<file path="src/rtl/equal_pkg.sv">
// equal_pkg: shared types and constants for the Equal comparator self-test engine.
//   state_t     - driver FSM encoding
//   vec_t       - one table entry {a, b, exp}
//   vec_lookup  - the fixed operand/expected table, indexed 0..7
package equal_pkg;

  localparam int VEC_W     = 8;
  localparam int IDX_W     = 3;
  localparam int NUM_TABLE = 8;

  typedef enum logic [2:0] {
    S_IDLE,
    S_LOAD,
    S_SETTLE,
    S_CHECK,
    S_DONE
  } state_t;

  typedef struct packed {
    logic [VEC_W-1:0] a;
    logic [VEC_W-1:0] b;
    logic             exp;
  } vec_t;

  // First half exercises equal pairs (incl. all-zero / all-one), second half
  // unequal pairs with varied bit patterns.
  function automatic vec_t vec_lookup(input logic [IDX_W-1:0] i);
    vec_t v;
    case (i)
      3'd0:    v = '{a: 8'h00, b: 8'h00, exp: 1'b1};
      3'd1:    v = '{a: 8'h10, b: 8'h10, exp: 1'b1};
      3'd2:    v = '{a: 8'hFF, b: 8'hFF, exp: 1'b1};
      3'd3:    v = '{a: 8'h00, b: 8'h00, exp: 1'b1};
      3'd4:    v = '{a: 8'hC6, b: 8'h39, exp: 1'b0};
      3'd5:    v = '{a: 8'hCA, b: 8'hA5, exp: 1'b0};
      3'd6:    v = '{a: 8'h62, b: 8'h38, exp: 1'b0};
      default: v = '{a: 8'h80, b: 8'h00, exp: 1'b0};
    endcase
    return v;
  endfunction

endpackage

</file>
<file path="src/rtl/equal_vector_rom.sv">
// equal_vector_rom: combinational table lookup, idx -> {a, b, exp}.
//   idx  in   IDX_W  table index
//   vec  out  vec_t  operands and expected equality result
module equal_vector_rom
  import equal_pkg::*;
(
  input  logic [IDX_W-1:0] idx,
  output vec_t             vec
);

  assign vec = vec_lookup(idx);

endmodule

</file>
<file path="src/rtl/equal_vector_driver.sv">
// equal_vector_driver: walks the vector table, drives each operand pair onto
// the comparator, waits SETTLE_CYCLES, samples o and scores it.
//   clk, rst_n        clock, async active-low reset
//   start             run request (honoured only in IDLE/DONE)
//   o                 comparator equality output
//   num1, num2        operands to the comparator
//   busy, done        run in progress / run complete
//   pass_cnt/fail_cnt scoring counters
//   fail_seen/fail_idx first-failure flag and index
module equal_vector_driver
  import equal_pkg::*;
#(
  parameter int SETTLE_CYCLES = 2,   // 1..15
  parameter int NUM_VEC       = 8    // 1..8
) (
  input  logic             clk,
  input  logic             rst_n,
  input  logic             start,
  input  logic             o,
  output logic [VEC_W-1:0] num1,
  output logic [VEC_W-1:0] num2,
  output logic             busy,
  output logic             done,
  output logic [3:0]       pass_cnt,
  output logic [3:0]       fail_cnt,
  output logic             fail_seen,
  output logic [IDX_W-1:0] fail_idx
);

  localparam logic [3:0]       SETTLE_LAST = 4'(SETTLE_CYCLES - 1);
  localparam logic [IDX_W-1:0] IDX_LAST    = IDX_W'(NUM_VEC - 1);

  state_t           state, state_nxt;
  logic [IDX_W-1:0] idx;
  logic [3:0]       scnt;
  logic             exp_q;
  vec_t             rom_vec;

  logic last_vec, settle_end;
  assign last_vec   = (idx == IDX_LAST);
  assign settle_end = (scnt == SETTLE_LAST);

  equal_vector_rom u_rom (
    .idx (idx),
    .vec (rom_vec)
  );

  // state register
  always_ff @(posedge clk or negedge rst_n) begin
    if (!rst_n) state <= S_IDLE;
    else        state <= state_nxt;
  end

  // next state
  always_comb begin
    state_nxt = state;
    case (state)
      S_IDLE, S_DONE: if (start) state_nxt = S_LOAD;
      S_LOAD:         state_nxt = S_SETTLE;
      S_SETTLE:       if (settle_end) state_nxt = S_CHECK;
      S_CHECK:        state_nxt = last_vec ? S_DONE : S_LOAD;
      default:        state_nxt = S_IDLE;
    endcase
  end

  // status outputs decode the state register, so they change on the same
  // edges as the state itself (busy falls as done rises).
  always_comb begin
    busy = 1'b0;
    done = 1'b0;
    case (state)
      S_LOAD, S_SETTLE, S_CHECK: busy = 1'b1;
      S_DONE:                    done = 1'b1;
      default: ;
    endcase
  end

  // datapath: operands, settle counter, scoring
  always_ff @(posedge clk or negedge rst_n) begin
    if (!rst_n) begin
      num1      <= '0;
      num2      <= '0;
      exp_q     <= 1'b0;
      idx       <= '0;
      scnt      <= '0;
      pass_cnt  <= '0;
      fail_cnt  <= '0;
      fail_seen <= 1'b0;
      fail_idx  <= '0;
    end else begin
      case (state)
        S_IDLE, S_DONE: if (start) begin
          idx       <= '0;
          pass_cnt  <= '0;
          fail_cnt  <= '0;
          fail_seen <= 1'b0;
          fail_idx  <= '0;
        end
        S_LOAD: begin
          num1  <= rom_vec.a;
          num2  <= rom_vec.b;
          exp_q <= rom_vec.exp;
          scnt  <= '0;
        end
        S_SETTLE: scnt <= scnt + 4'd1;
        S_CHECK: begin
          if (o == exp_q) begin
            pass_cnt <= pass_cnt + 4'd1;
          end else begin
            fail_cnt <= fail_cnt + 4'd1;
            if (!fail_seen) begin
              fail_seen <= 1'b1;
              fail_idx  <= idx;
            end
          end
          // idx stays on the last entry through DONE; cleared on restart
          if (!last_vec) idx <= idx + 1'b1;
        end
        default: ;
      endcase
    end
  end

endmodule

</file>
<file path="config.mk">
export PLATFORM = asap7
export DESIGN_NAME = equal_vector_driver
export DESIGN_NICKNAME = d
export VERILOG_FILES = /design/src/rtl/equal_pkg.sv /design/src/rtl/equal_vector_rom.sv /design/src/rtl/equal_vector_driver.sv
export SDC_FILE = /design/constraint.sdc
export NUM_CORES = 1
export LEC_CHECK = 0
export BUFFER_PORTS_ARGS = -buffer_cell BUFx2_ASAP7_75t_R
export CORE_ASPECT_RATIO = 1.4
export CORE_MARGIN = 1.5
export CORE_UTILIZATION = 45
export CORNER = TC
export DETAILED_ROUTE_END_ITERATION = 12
export PLACE_DENSITY = 0.78
export SETUP_SLACK_MARGIN = 2.0
export SYNTH_ARGS = -nofsm -noshare
export SYNTH_HDL_FRONTEND = slang
export SYNTH_SLANG_ARGS = --single-unit
</file>
<file path="constraint.sdc">
# times in ps, capacitances in fF
create_clock -name clk -period 344 [get_ports clk]
set_clock_uncertainty 20 [all_clocks]
set_input_delay 51.6 -clock clk [delete_from_list [all_inputs] [get_ports clk]]
set_output_delay 51.6 -clock clk [all_outputs]
set_load 3 [all_outputs]
</file>
# ---- Yosys cells after proc, flatten, opt, wreduce, memory -nomap -nowiden
# Cells that the tools add are included.
dict set report totals {
  reg_bits 39
  inputBits 4
  wordCells 67
  output_inout_bits 30
}
dict set report classes {
  muxes 22
  addsub 4
  n_eq_ne 19
  n_reduce_logical 12
}
# op n
set ops {}
lappend ops {{17-bit case mux with 6 select lines} 1}
lappend ops {{4-bit case mux with 2 select lines} 3}
lappend ops {{3-bit 2-to-1 mux} 7}
lappend ops {{3-bit == test, second input constant} 5}
lappend ops {{4-bit by 1-bit adder with 4-bit output, second input constant} 3}
lappend ops {{3-bit by 2-bit == test with 1-bit output, second input constant} 4}
lappend ops {{4-bit 2-to-1 mux} 3}
lappend ops {{2-bit inequality test, second input constant} 6}
lappend ops {{3-bit case mux with 2 select lines} 2}
lappend ops {{3-bit case mux with 4 select lines} 1}
lappend ops {{3-bit AND reduction} 3}
lappend ops {{3-bit by 1-bit == test with 1-bit output, second input constant} 2}
lappend ops {{3-bit logical NOT} 2}
lappend ops {{4-bit by 1-bit == test with 1-bit output, second input constant} 1}
lappend ops {{1-bit 2-to-1 mux} 4}
lappend ops {{4-bit AND reduction} 1}
lappend ops {{2-bit nonzero test} 2}
lappend ops {{2-bit OR reduction} 2}
lappend ops {{3-bit by 1-bit adder with 3-bit output, second input constant} 1}
lappend ops {{3-bit OR reduction} 1}
lappend ops {{1-bit case mux with 2 select lines} 1}
lappend ops {{2-bit AND reduction} 1}
lappend ops {{1-bit == test} 1}

# ---- Depth between registers and ports, before layout
# Gate-level depths: netlist (run 1).
dict set report depth {
  ltp_word 4
  ltp_mapped 6
  depth_no_buf 4
}

# ---- Modules after synthesis
# A second synthesis (run 1) with hierarchy kept.
dict set report hier_totals {
  hier_cells 214
  hier_area_um2 30.137
}
# mod seq_area_each_um2 area_per_inst_um2 n_inst cells_each
set by_module_without_submodules {}
lappend by_module_without_submodules {equal_vector_driver 14.784 27.731 1 190}
lappend by_module_without_submodules {equal_vector_rom 0.000 2.406 1 24}

# ---- Least setup slack after synthesis (run 1)
# OpenSTA, ideal clock, no wires.
dict set report synth_timing {
  kind {reg-to-reg}
  startpoint {register exp_q}
  endpoint {register fail_idx[2]}
  stages_incl_launch_ff 5
  required_ps 297.1
  synth_period_minus_slack_ps 247.0
  n_path_buf 0
  arrival_ps 200.1
  setup_ps 26.9
  path_slack_ps 97.0
  path_cell_list {DFFASRHQNx1 > XOR2x2 > OR4x2 > OR3x1 > OAI21x1}
}
dict set report synth_via {
  elab_chain_len 3
}
# element line
set synth_lines {}
lappend synth_lines {{from (decl)} equal_vector_driver.sv:36} ;# logic exp_q;
lappend synth_lines {{from (signal assigned)} equal_vector_driver.sv:102} ;# exp_q <= rom_vec.exp;
lappend synth_lines {{1-bit == test} equal_vector_driver.sv:107} ;# if (o == exp_q) begin
lappend synth_lines {{2-bit inequality test (no line)} n/a}
lappend synth_lines {{4-bit AND reduction (no line)} n/a}
lappend synth_lines {{to (signal assigned)} equal_vector_driver.sv:113} ;# fail_idx <= idx;
lappend synth_lines {{to (decl)} equal_vector_driver.sv:27} ;# output logic [IDX_W-1:0] fail_idx
# Every way passes these cells.
# A chain may end at the register's enable or synchronous reset.

# ---- Worst setup path after layout (run 1)
dict set report layout_timing {
  startpoint {register state[0]}
  endpoint {output port busy}
}
dict set report layout_via {
  elab_chain_len 3
  elab_cells_between_ends 5
  classes_between {eq/ne: 3; mux: 1; reduce/logical: 1}
}
# element line
set layout_lines {}
lappend layout_lines {{from (decl)} equal_vector_driver.sv:33} ;# state_t state, state_nxt;
lappend layout_lines {{from (signal assigned)} equal_vector_driver.sv:51} ;# else state <= state_nxt;
lappend layout_lines {{3-bit by 1-bit == test with 1-bit output or 3-bit by 2-bit == test with 1-bit output (tied branches)} equal_vector_driver.sv:71} ;# case (state)
lappend layout_lines {{3-bit OR reduction *} equal_vector_driver.sv:71}
lappend layout_lines {{1-bit 2-to-1 mux *} equal_vector_driver.sv:71}
lappend layout_lines {{to (decl)} equal_vector_driver.sv:22} ;# output logic busy,
# Every way passes the cells marked *; elsewhere a longest branch is shown, timed or not.

==> results of run 1 <==
[power groups by stage]
stage                     clock (mW)  combinational, mW  sequential [mW]
after floorplan                    0              0.258            0.179
after global placement             0              0.284            0.196
after detailed placement           0              0.286            0.197
after CTS                     0.0706              0.288            0.193
after global routing          0.0748              0.300            0.196
final                         0.0698              0.285            0.193
[layout by cell type (no fill, tap or decap), types with 3 or more instances in the layout]
master,netlist,final
AND3x1,7,7
AOI21x1,3,3
AND4x1,3,3
OR3x1,16,16
NOR2x1,3,3
AND2x2,8,8
OAI22x1,3,3
OAI21x1,7,7
INVx1,27,27
BUFx2,10,40
OA21x2,4,4
TIEHIx1,1,33
OA211x2,6,6
AOI22x1,3,3
INVx3,2,4
AO21x1,14,14
DFFASRHQNx1,33,33
NAND2x1,8,8
[per-layer routing]
| layer | global-route usage (%) | wire length (um) | part of all wire [%] |
|---|---|---|---|
| M3 | 10.32 | 234 | 52 |
| M5 | 2.195 | 20 | 4.5 |
| M2 | 10.53 | 156 | 35 |
| M7 | 0 | 0 | 0 |
| M4 | 2.134 | 36 | 8.1 |
| M6 | 0 | 0 | 0 |
[worst max path at each step]
stage / slack (ps) / cells after the start / end
final: 36 / 3 / busy
after global routing: 27 / 3 / busy
after CTS: 36 / 3 / busy
after detailed placement: 66 / 4 / scnt[2]
after global placement: 70 / 4 / scnt[2]
after floorplan: 97 / 4 / fail_idx[2]
[timing repair]
action                    CTS  global route
hold buffers                2             0
gates resized for setup     0             0
hold endpoints to repair    5             0
[cell type report]
type / instances / area (um^2)
clock buffer: 6 / 0.5686
clock inverter: 2 / 0.1458
multi-input combinational: 103 / 10.69
inverter: 31 / 1.443
timing repair buffer: 36 / 2.639
tie: 33 / 1.443
tap: 64 / 1.866
sequential: 33 / 12.51
fill: 330 / 23.75
[state kept, by name (all words and copies together) (netlist names)]
register / count
state: 3
fail_cnt: 4
fail_idx: 3
exp_q: 1
num1: 7
idx: 3
fail_seen: 1
scnt: 4
num2: 3
pass_cnt: 4
[metrics by stage]
| step | setup slack [ps] | hold WS, ps |
|---|---|---|
| 2_1_floorplan | 97.01 | 10.44 |
| 3_3_place_gp | 69.58 | 36.60 |
| 3_5_place_dp | 65.74 | 36.62 |
| 4_1_cts | 35.50 | 14.34 |
| 5_1_grt | 26.53 | 14.03 |
| 6_report | 35.66 | 12.86 |
[kinds of logic (layout without fill, tap and decap cells)]
logic type	after synthesis	count (layout)	synth area share (%)
xor gates and xnor gates	4	4	2.476
and+or+nand+nor	54	54	19.25
AOI/OAI and AO/OA	45	45	19.53
other	1	33	0.1688
buffers and inverters	45	75	10.30
DFF	33	33	48.28
[worst register-to-register path, delay by kind of cell, from the launching register on]
kind	cells	stage delay [ps]
AND/OR/NAND/NOR	3	126
flip-flops	1	94
buffers and inverters	1	27
==> results.md, run 1 <==
- Outcome: finished clean
- HPWL Detailed: 343.3 um
- Share of power burned in registers: a little over a third
- Sequential-to-total area share from yosys stat: 48.28%
- Num CTS Buffers: 5
- Final Hold Viols: 0
- Tightest Pin Transition: 139.4 ps
- Syn_area_per_cell: 0.1424 um^2
- Gate power share: about 52%
- Crit path cell chain: NAND2x1, AND2x2, BUFx2
- H-tree Lvls: 2
- Tot GR Track Use: under 10%
- Crit path required time: about 270 ps
- Max Cap Viol: 0
- RR Endpoint: scnt[0]
- GRT Residual Overflow: 0
- CTS tree: done
- HP Class: primary input to asynchronous set/reset pin
- Tot Pwr: 0.5477 mW
- CP endpoint kind: output pin
- Critical Path Source Type: flip-flop
- Cell taking the most area after synthesis: DFFASRHQNx1
- Layout cell share with drive strength beyond 1: about a third
- Relative slew slack: between 50% and 60%
- Number of global-route vias before repair: 1730
- Core area: 55.05 um^2
- Post-CTS Setup Bufs: 0
- Slowest CP cell: DFFASRHQNx1
- GPL Wtd Cong: 0.5198
- Top post-synthesis cells by count: 33 x DFFASRHQNx1, 27 x INVx1, 16 x OR3x1
- Row cnt: 32
- Slack of the worst reg-to-reg path: 62 ps
- Post-DP Area: roughly 30 um^2
- FMAX: 3.243 GHz
- Leakage power: 21.22 nW
- Final max-slew violation count: 0
- CP bufs+invs: 1
- WP data arrival: approximately 240 ps
- Post-Syn Area: 25.91 um^2
- Max VDD drop: roughly 0.0037 V
- Vias: approximately 1800
- Die area: 112.7 um^2
- Worst Setup SP: state[0]
- Clock Power Share: 12.7%
- Most numerous cell in the Yosys netlist: DFFASRHQNx1
- Crit share post-route: 89.63%
- Primary FF master, synth: DFFASRHQNx1
- Initial core utilization: 47.06%
- Drt drc: 0
- ANT cells: 0
- Reg2reg path depth: 4
- Synth Instances: 182
- Initial DRC count: between 50 and 60
- Ys async rst share: between 90% and 100%
- RSZ-0062 raised after global routing: false
- Largest net degree at the start of global routing: 34
- Wire per inst: 1.451 um
- Net Switching: 0.2425 mW
- Clock Latency Late Sink: ~53 ps
- Switching share of power: 44.27%
- Initial DRT Pass Iterations: 3
- Post-route insts no fill: 308
- Crit Path Category: flip-flop to output pin
- Power Density: roughly 17000 nW/um^2
- Final setup viols: 0
- IO buf count: 33
- Setup TNS: 0 ps
- Area share of the largest cell type after synthesis: 48.28%
- Vias per inst: 5.838
- Crit-path max FO: 9
- Netlist cell types: 34
- Reg-to-reg startpoint: state[1]
- Clock slew at reported path FFs: 32 ps
- Ys Warns: 1
- Crit-path max cell delay: 96 ps
- Post-synthesis sequential element count: 33
- Root Driver: BUFx2
- Post-layout nets: 247
- Die Width: 9.412 um
- Final wirelength: between 400 and 500 um
- Post-Place Cells: 298
- Pint: 0.3052 mW
- IO Pins: 34
- Final Cell Area: 31.30 um^2
- Area contributors post-synth: DFFASRHQNx1 48%, OR3x1 5.4%, AO21x1 4.7%, INVx1 4.6%, OAI21x1 3.2%
- Die Span Y: 11.98 um
- Crit-path leading delay family: flip-flops
- Minimum clock period: 308.3 ps
- Synthesis-to-layout area growth: 20.82%
- Global-route wire length before repair: between 700 and 800 um
- CTS sink cnt: 33
- CTS max path bufs: 2
- Util after Layout: 56.86%
- Routed Antenna Nets: 0
(Power assumes the default switching activity.)
==> run 2: changes to the inputs <==
Settings changed: CORE_MARGIN 1.5 to not set, CORE_UTILIZATION 45 to 25, PLACE_DENSITY 0.78 to 0.54, TNS_END_PERCENT set to 50.
==> results.md, run 2 (synthesis results as in run 1) <==
- Worst Setup SP: state[0]
- Post-Place Cells: 323 (+8.4%)
- Tightest Pin Transition: 146.7 ps (+7.301 ps)
- Row cnt: 44 (+38%)
- RSZ-0062 raised after global routing: false
- Setup TNS: 0 ps (unchanged)
- Vias: 1790 (-0.44%)
- GRT Residual Overflow: 0 (unchanged)
- M4 WL: 30 um (-17%)
- Global-route wire length before repair: 776 um (+1.2%)
- Die area: 148.9 um^2 (+32%)
- Final Hold Viols: 0 (unchanged)
- Pre-CTS setup slack: 65.12 ps (-0.6206 ps)
- Drt drc: 0 (unchanged)
- Final wirelength: 485 um (+8.5%)
- Root Driver: BUFx4
- Crit path required time: 272 ps (about the same)
- Core area: 101.4 um^2 (+84%)
- Tot Pwr: 0.5567 mW (+1.6%)
- Synthesis-to-layout area growth: 23.46%
- ANT cells: 0 (unchanged)
- Largest Register: num1
- Highest Signal Layer: M5
- Clock slew at reported path FFs: 19 ps (-13 ps)
- HP Class: primary input to asynchronous set/reset pin
- HPWL Detailed: 366 um (+6.6%)
- Post-CTS Setup Bufs: 0 (unchanged)
- Largest register FFs: 7 (unchanged)
- Max Cap Viol: 0 (unchanged)
- Layout cell share with drive strength beyond 1: 31.40% (-0.56 points)
- Tot GR Track Use: 4.085% (-1.1 points)
- Critical Path Source Type: flip-flop
- IO Pins: 34 (unchanged)
- Crit share post-route: 88.70% (-0.93 points)
- CP endpoint kind: output pin
- Crit-path max cell delay: 91 ps (-5 ps)
- Crit Path Category: flip-flop to output pin
- Minimum clock period: 305.1 ps (-3.215 ps)
- Clock Latency Late Sink: 54 ps (+2 ps)
- Slowest CP cell: DFFASRHQNx1
- Num CTS Buffers: 5 (unchanged)
- Die Width: 10.60 um (+13%)
- Vias per inst: 5.424 (-7.1%)
- Crit path cell chain: NAND2x1, AND2x2, BUFx2
- Setup WS post-layout: 38.87 ps (+3.215 ps)
- Most frequent cells in the layout: 34 x BUFx2, 33 x DFFASRHQNx1, 33 x TIEHIx1, 27 x INVx1, 16 x OR3x1
- CTS tree: done
- Final max-slew violation count: 0 (unchanged)
- Multi-input logic area: 10.69 um^2 (unchanged)
- H-tree Lvls: 2 (unchanged)
- Wire per inst: 1.470 um (+1.3%)
- Die Span Y: 14.04 um (+17%)
- CTS resizes: 0 (unchanged)
- Largest net degree at the start of global routing: 34 (unchanged)
- M3 routed WL: 244 um (+4.3%)
- Min Hold Slack: 1.154 ps (-11.70 ps)
- Outcome: finished clean
- Crit-path leading delay family: flip-flops
- Number of global-route vias before repair: 1677 (-3.1%)
- Final Cell Area: 31.99 um^2 (+2.2%)
- Post-layout nets: 246 (-0.40%)
- Relative slew slack: 54.17% (-2.3 points)
- GPL Wtd Cong: 0.5090 (-2.1%)
- CTS sink cnt: 33 (unchanged)
- Leakage power: 21.30 nW (+0.34%)
- IO buf count: 33 (unchanged)
- WP data arrival: 234 ps (-3 ps)
- M2 WL: 191 um (+22%)
- Hold Buf Count CTS: 0 (-2)
- Reg-to-reg startpoint: state[2]
- Initial DRC count: 26 (-56%)
- Max VDD drop: 0.002991 V (-19%)
- CP bufs+invs: 1 (unchanged)
- CTS max path bufs: 2 (unchanged)
- Initial DRT Pass Iterations: 2 (-1)
- Power Density: 17400 nW/um^2 (-0.54%)
- Final setup viols: 0 (unchanged)
- Post-DP Area: 31.23 um^2 (+2.6%)
- Util after Layout: 31.56% (-25 points)
- Routed Antenna Nets: 0 (unchanged)
- Fillcell total: 518 (+57%)
- FF+latch area: 12.51 um^2 (unchanged)
- Crit-path max FO: 9 (unchanged)
- Initial core utilization: 25.56% (-21 points)
- Most common cell after layout, fill and taps aside: BUFx2
- FMAX: 3.277 GHz (+1.1%)
- Post-route insts no fill: 330 (+7.1%)
==> run 2: cell count changes in the layout (fill, tap and decap cells not counted), sizes merged <==
cell	delta
INV	-2
==> run 2: area by class of cell <==
| type | instances | share of cell area [%] |
|---|---|---|
| sequential | 33 | 39.11 |
| multi-input combinational | 103 | 33.41 |
| timing repair buffer | 35 | 8.067 |
| tap | 88 | 8.022 |
| inverter | 31 | 4.512 |
| tie | 33 | 4.512 |
| clock buffer | 7 | 2.370 |
==> run 2: layer usage <==
layer / global-route usage, % / vias to the layer above
M5: 1.453 / 0
M3: 8.361 / 64
M6: 0 / 0
M2: 8.363 / 1012
M1: - / 694
M4: 1.724 / 20
M7: 0 / -
==> run 2: where the power goes <==
group          switching, mW  internal, mW
clock network         0.0361        0.0388
registers             0.0389         0.151
logic                  0.164         0.127
==> run 2: worst reg2reg max path: cells and delay by family, from the launching register on <==
kind	cells	stage delay, ps
buffers and inverters	1	24
AND/OR/NAND/NOR	3	126
flip-flops	1	91
==> run 2: worst paths after layout <==
path | cells after the start | slack (ps) | end
min in group clk | 3 | 4 | state[2]
setup / recovery | 3 | 39 | busy
setup reg to reg | 4 | 67 | scnt[0]
hold / removal | 1 | 1 | pass_cnt[3]
hold reg to reg | 1 | 37 | pass_cnt[3]
max in group asynchronous | 1 | 272 | num2[4]
==> run 3: changes to the inputs <==
Settings changed: CELL_PAD_IN_SITES_DETAIL_PLACEMENT set to 0, CELL_PAD_IN_SITES_GLOBAL_PLACEMENT set to 2, CTS_CLUSTER_SIZE set to 20, PLACE_DENSITY 0.54 to 0.69.
==> results.md, run 3 (synthesis results as in run 1) <==
- Tot Pwr: 0.5735 mW (+3.0%)
- CP endpoint kind: output pin
- Initial DRC count: 53 (+100%)
- Slowest CP cell: DFFASRHQNx1
- Layout cell share with drive strength beyond 1: 31.97% (+0.56 points)
- Post-layout nets: 247 (+0.41%)
- GRT Residual Overflow: 0 (unchanged)
- Crit-path max FO: 9 (unchanged)
- Num CTS Buffers: 5 (unchanged)
- Max Cap Viol: 0 (unchanged)
- Largest net degree at the start of global routing: 34 (unchanged)
- Largest Register: num1
- Worst setup path end: busy
- Number of global-route vias before repair: 1731 (+3.2%)
- Power Density: 17750 nW/um^2 (+2.0%)
- H-tree Lvls: 2 (unchanged)
- CP bufs+invs: 1 (unchanged)
- Drt drc: 0 (unchanged)
- Reg-to-reg startpoint: state[2]
- Crit share post-route: 89.29% (+0.59 points)
- CTS tree: done
- Most frequent cells in the layout: 34 x BUFx2, 33 x DFFASRHQNx1, 33 x TIEHIx1, 27 x INVx1, 16 x OR3x1
- Slack of the worst reg-to-reg path: 66 ps (about the same)
- Critical Path Source Type: flip-flop
- Tightest Pin Transition: 149.2 ps (+2.541 ps)
- Util after Layout: 31.88% (+0.32 points)
- GPL Wtd Cong: 0.4933 (-3.1%)
- Leakage power: 21.77 nW (+2.2%)
- Die Width: 10.60 um (unchanged)
- RR Endpoint: scnt[0]
- ANT cells: 0 (unchanged)
- Post-CTS Setup Bufs: 0 (unchanged)
- Root Driver: BUFx4
- Wire per inst: 1.479 um (+0.63%)
- CTS resizes: 0 (unchanged)
- IO buf count: 33 (unchanged)
- Crit path required time: 272 ps (about the same)
- Reg2reg path depth: 4 (unchanged)
- Tot GR Track Use: 4.278% (+0.19 points)
- WP depth: 3 (unchanged)
- Relative slew slack: 53.37% (-0.79 points)
- Vias per inst: 5.295 (-2.4%)
- Global-route wire length before repair: 819 um (+5.5%)
- Initial core utilization: 25.56% (unchanged)
- Core area: 101.4 um^2 (unchanged)
- CTS sink cnt: 33 (unchanged)
- Max VDD drop: 0.003124 V (+4.4%)
- Outcome: finished clean
- Largest register FFs: 7 (unchanged)
- Setup TNS: 0 ps (unchanged)
- Vias: 1758 (-1.8%)
- Minimum clock period: 307.1 ps (+2.017 ps)
- WP data arrival: 236 ps (+2 ps)
- Crit Path Category: flip-flop to output pin
- FMAX: 3.256 GHz (-0.66%)
- Die area: 148.9 um^2 (unchanged)
- HPWL Detailed: 368.3 um (+0.63%)
- Crit path cell chain: NAND2x1, AND2x2, BUFx2
- IO Pins: 34 (unchanged)
- Crit-path leading delay family: flip-flops
- CTS max path bufs: 2 (unchanged)
- Final Hold Viols: 0 (unchanged)
- Crit-path max cell delay: 92 ps (about the same)
- Clock Latency Late Sink: 55 ps (about the same)
- Most common cell after layout, fill and taps aside: BUFx2
- Final setup viols: 0 (unchanged)
- Row cnt: 44 (unchanged)
- RSZ-0062 raised after global routing: false
- Worst Setup SP: state[0]
- HP Class: primary input to flip-flop
- Clock slew at reported path FFs: 21 ps (+2 ps)
- Final wirelength: 491 um (+1.2%)
- Worst hold start: start
- Synthesis-to-layout area growth: 24.70%
- Routed Antenna Nets: 0 (unchanged)
- Initial DRT Pass Iterations: 2 (unchanged)
- Die Span Y: 14.04 um (unchanged)
- Final max-slew violation count: 0 (unchanged)
## run 3: cell count changes in the layout (fill, tap and decap cells not counted)
cell	delta
BUFx10	+2
BUFx8	-1
INVx4	+1
## run 3: metal layers
layer	GRT usage [%]	wire length, um
M4	1.888	38
M5	1.509	16
M2	8.524	190
M6	0	0
M3	8.898	246
M7	0	0
## run 3: tightest hold or removal path, stage by stage
cell     delay [ps]
BUFx2            16
OR3x1            17
OAI21x1           7
## run 3: repair_timing
item | 4_1_cts | 5_1_grt
hold buffers | 0 | 1
endpoints found under the hold margin | 0 | 1
endpoints found under the setup margin | 0 | 0
## run 3: final cells by class
cell class                 instances  area, um^2
clock inverter                     1     0.08748
tie                               33       1.443
multi-input combinational        103       10.69
timing repair buffer              36       2.654
tap                               88       2.566
sequential                        33       12.51
clock buffer                       7      0.9185
fill                             524       69.05
inverter                          31       1.443
## run 3: worst min path at each step
stage,end,slack [ps],depth (start not counted)
CTS,state[2],0.006,3
floorplan,exp_q,10,0
finish,state[2],0.6,3
global placement,pass_cnt[3],37,1
global route,state[2],1,3
detailed placement,pass_cnt[3],37,1
## run 3: through the flow
step | instance area (um^2) | std cells | hold WS [ps] | setup WS (ps)
2_1_floorplan | 27.31 | 214 | 10.44 | 97.01
3_3_place_gp | 31.23 | 323 | 36.60 | 66.71
3_5_place_dp | 31.23 | 323 | 37.24 | 63.82
4_1_cts | 32.24 | 331 | 0.005627 | 34.12
5_1_grt | 32.31 | 332 | 1.034 | 28.05
6_report | 32.31 | 332 | 0.5826 | 36.86
## run 3: report_power, final
| part | total [mW] | switching, mW | internal [mW] |
|---|---|---|---|
| clock network | 0.0930 | 0.0412 | 0.0519 |
| registers | 0.190 | 0.0393 | 0.151 |
| logic | 0.290 | 0.163 | 0.127 |
| total | 0.574 | 0.243 | 0.330 |
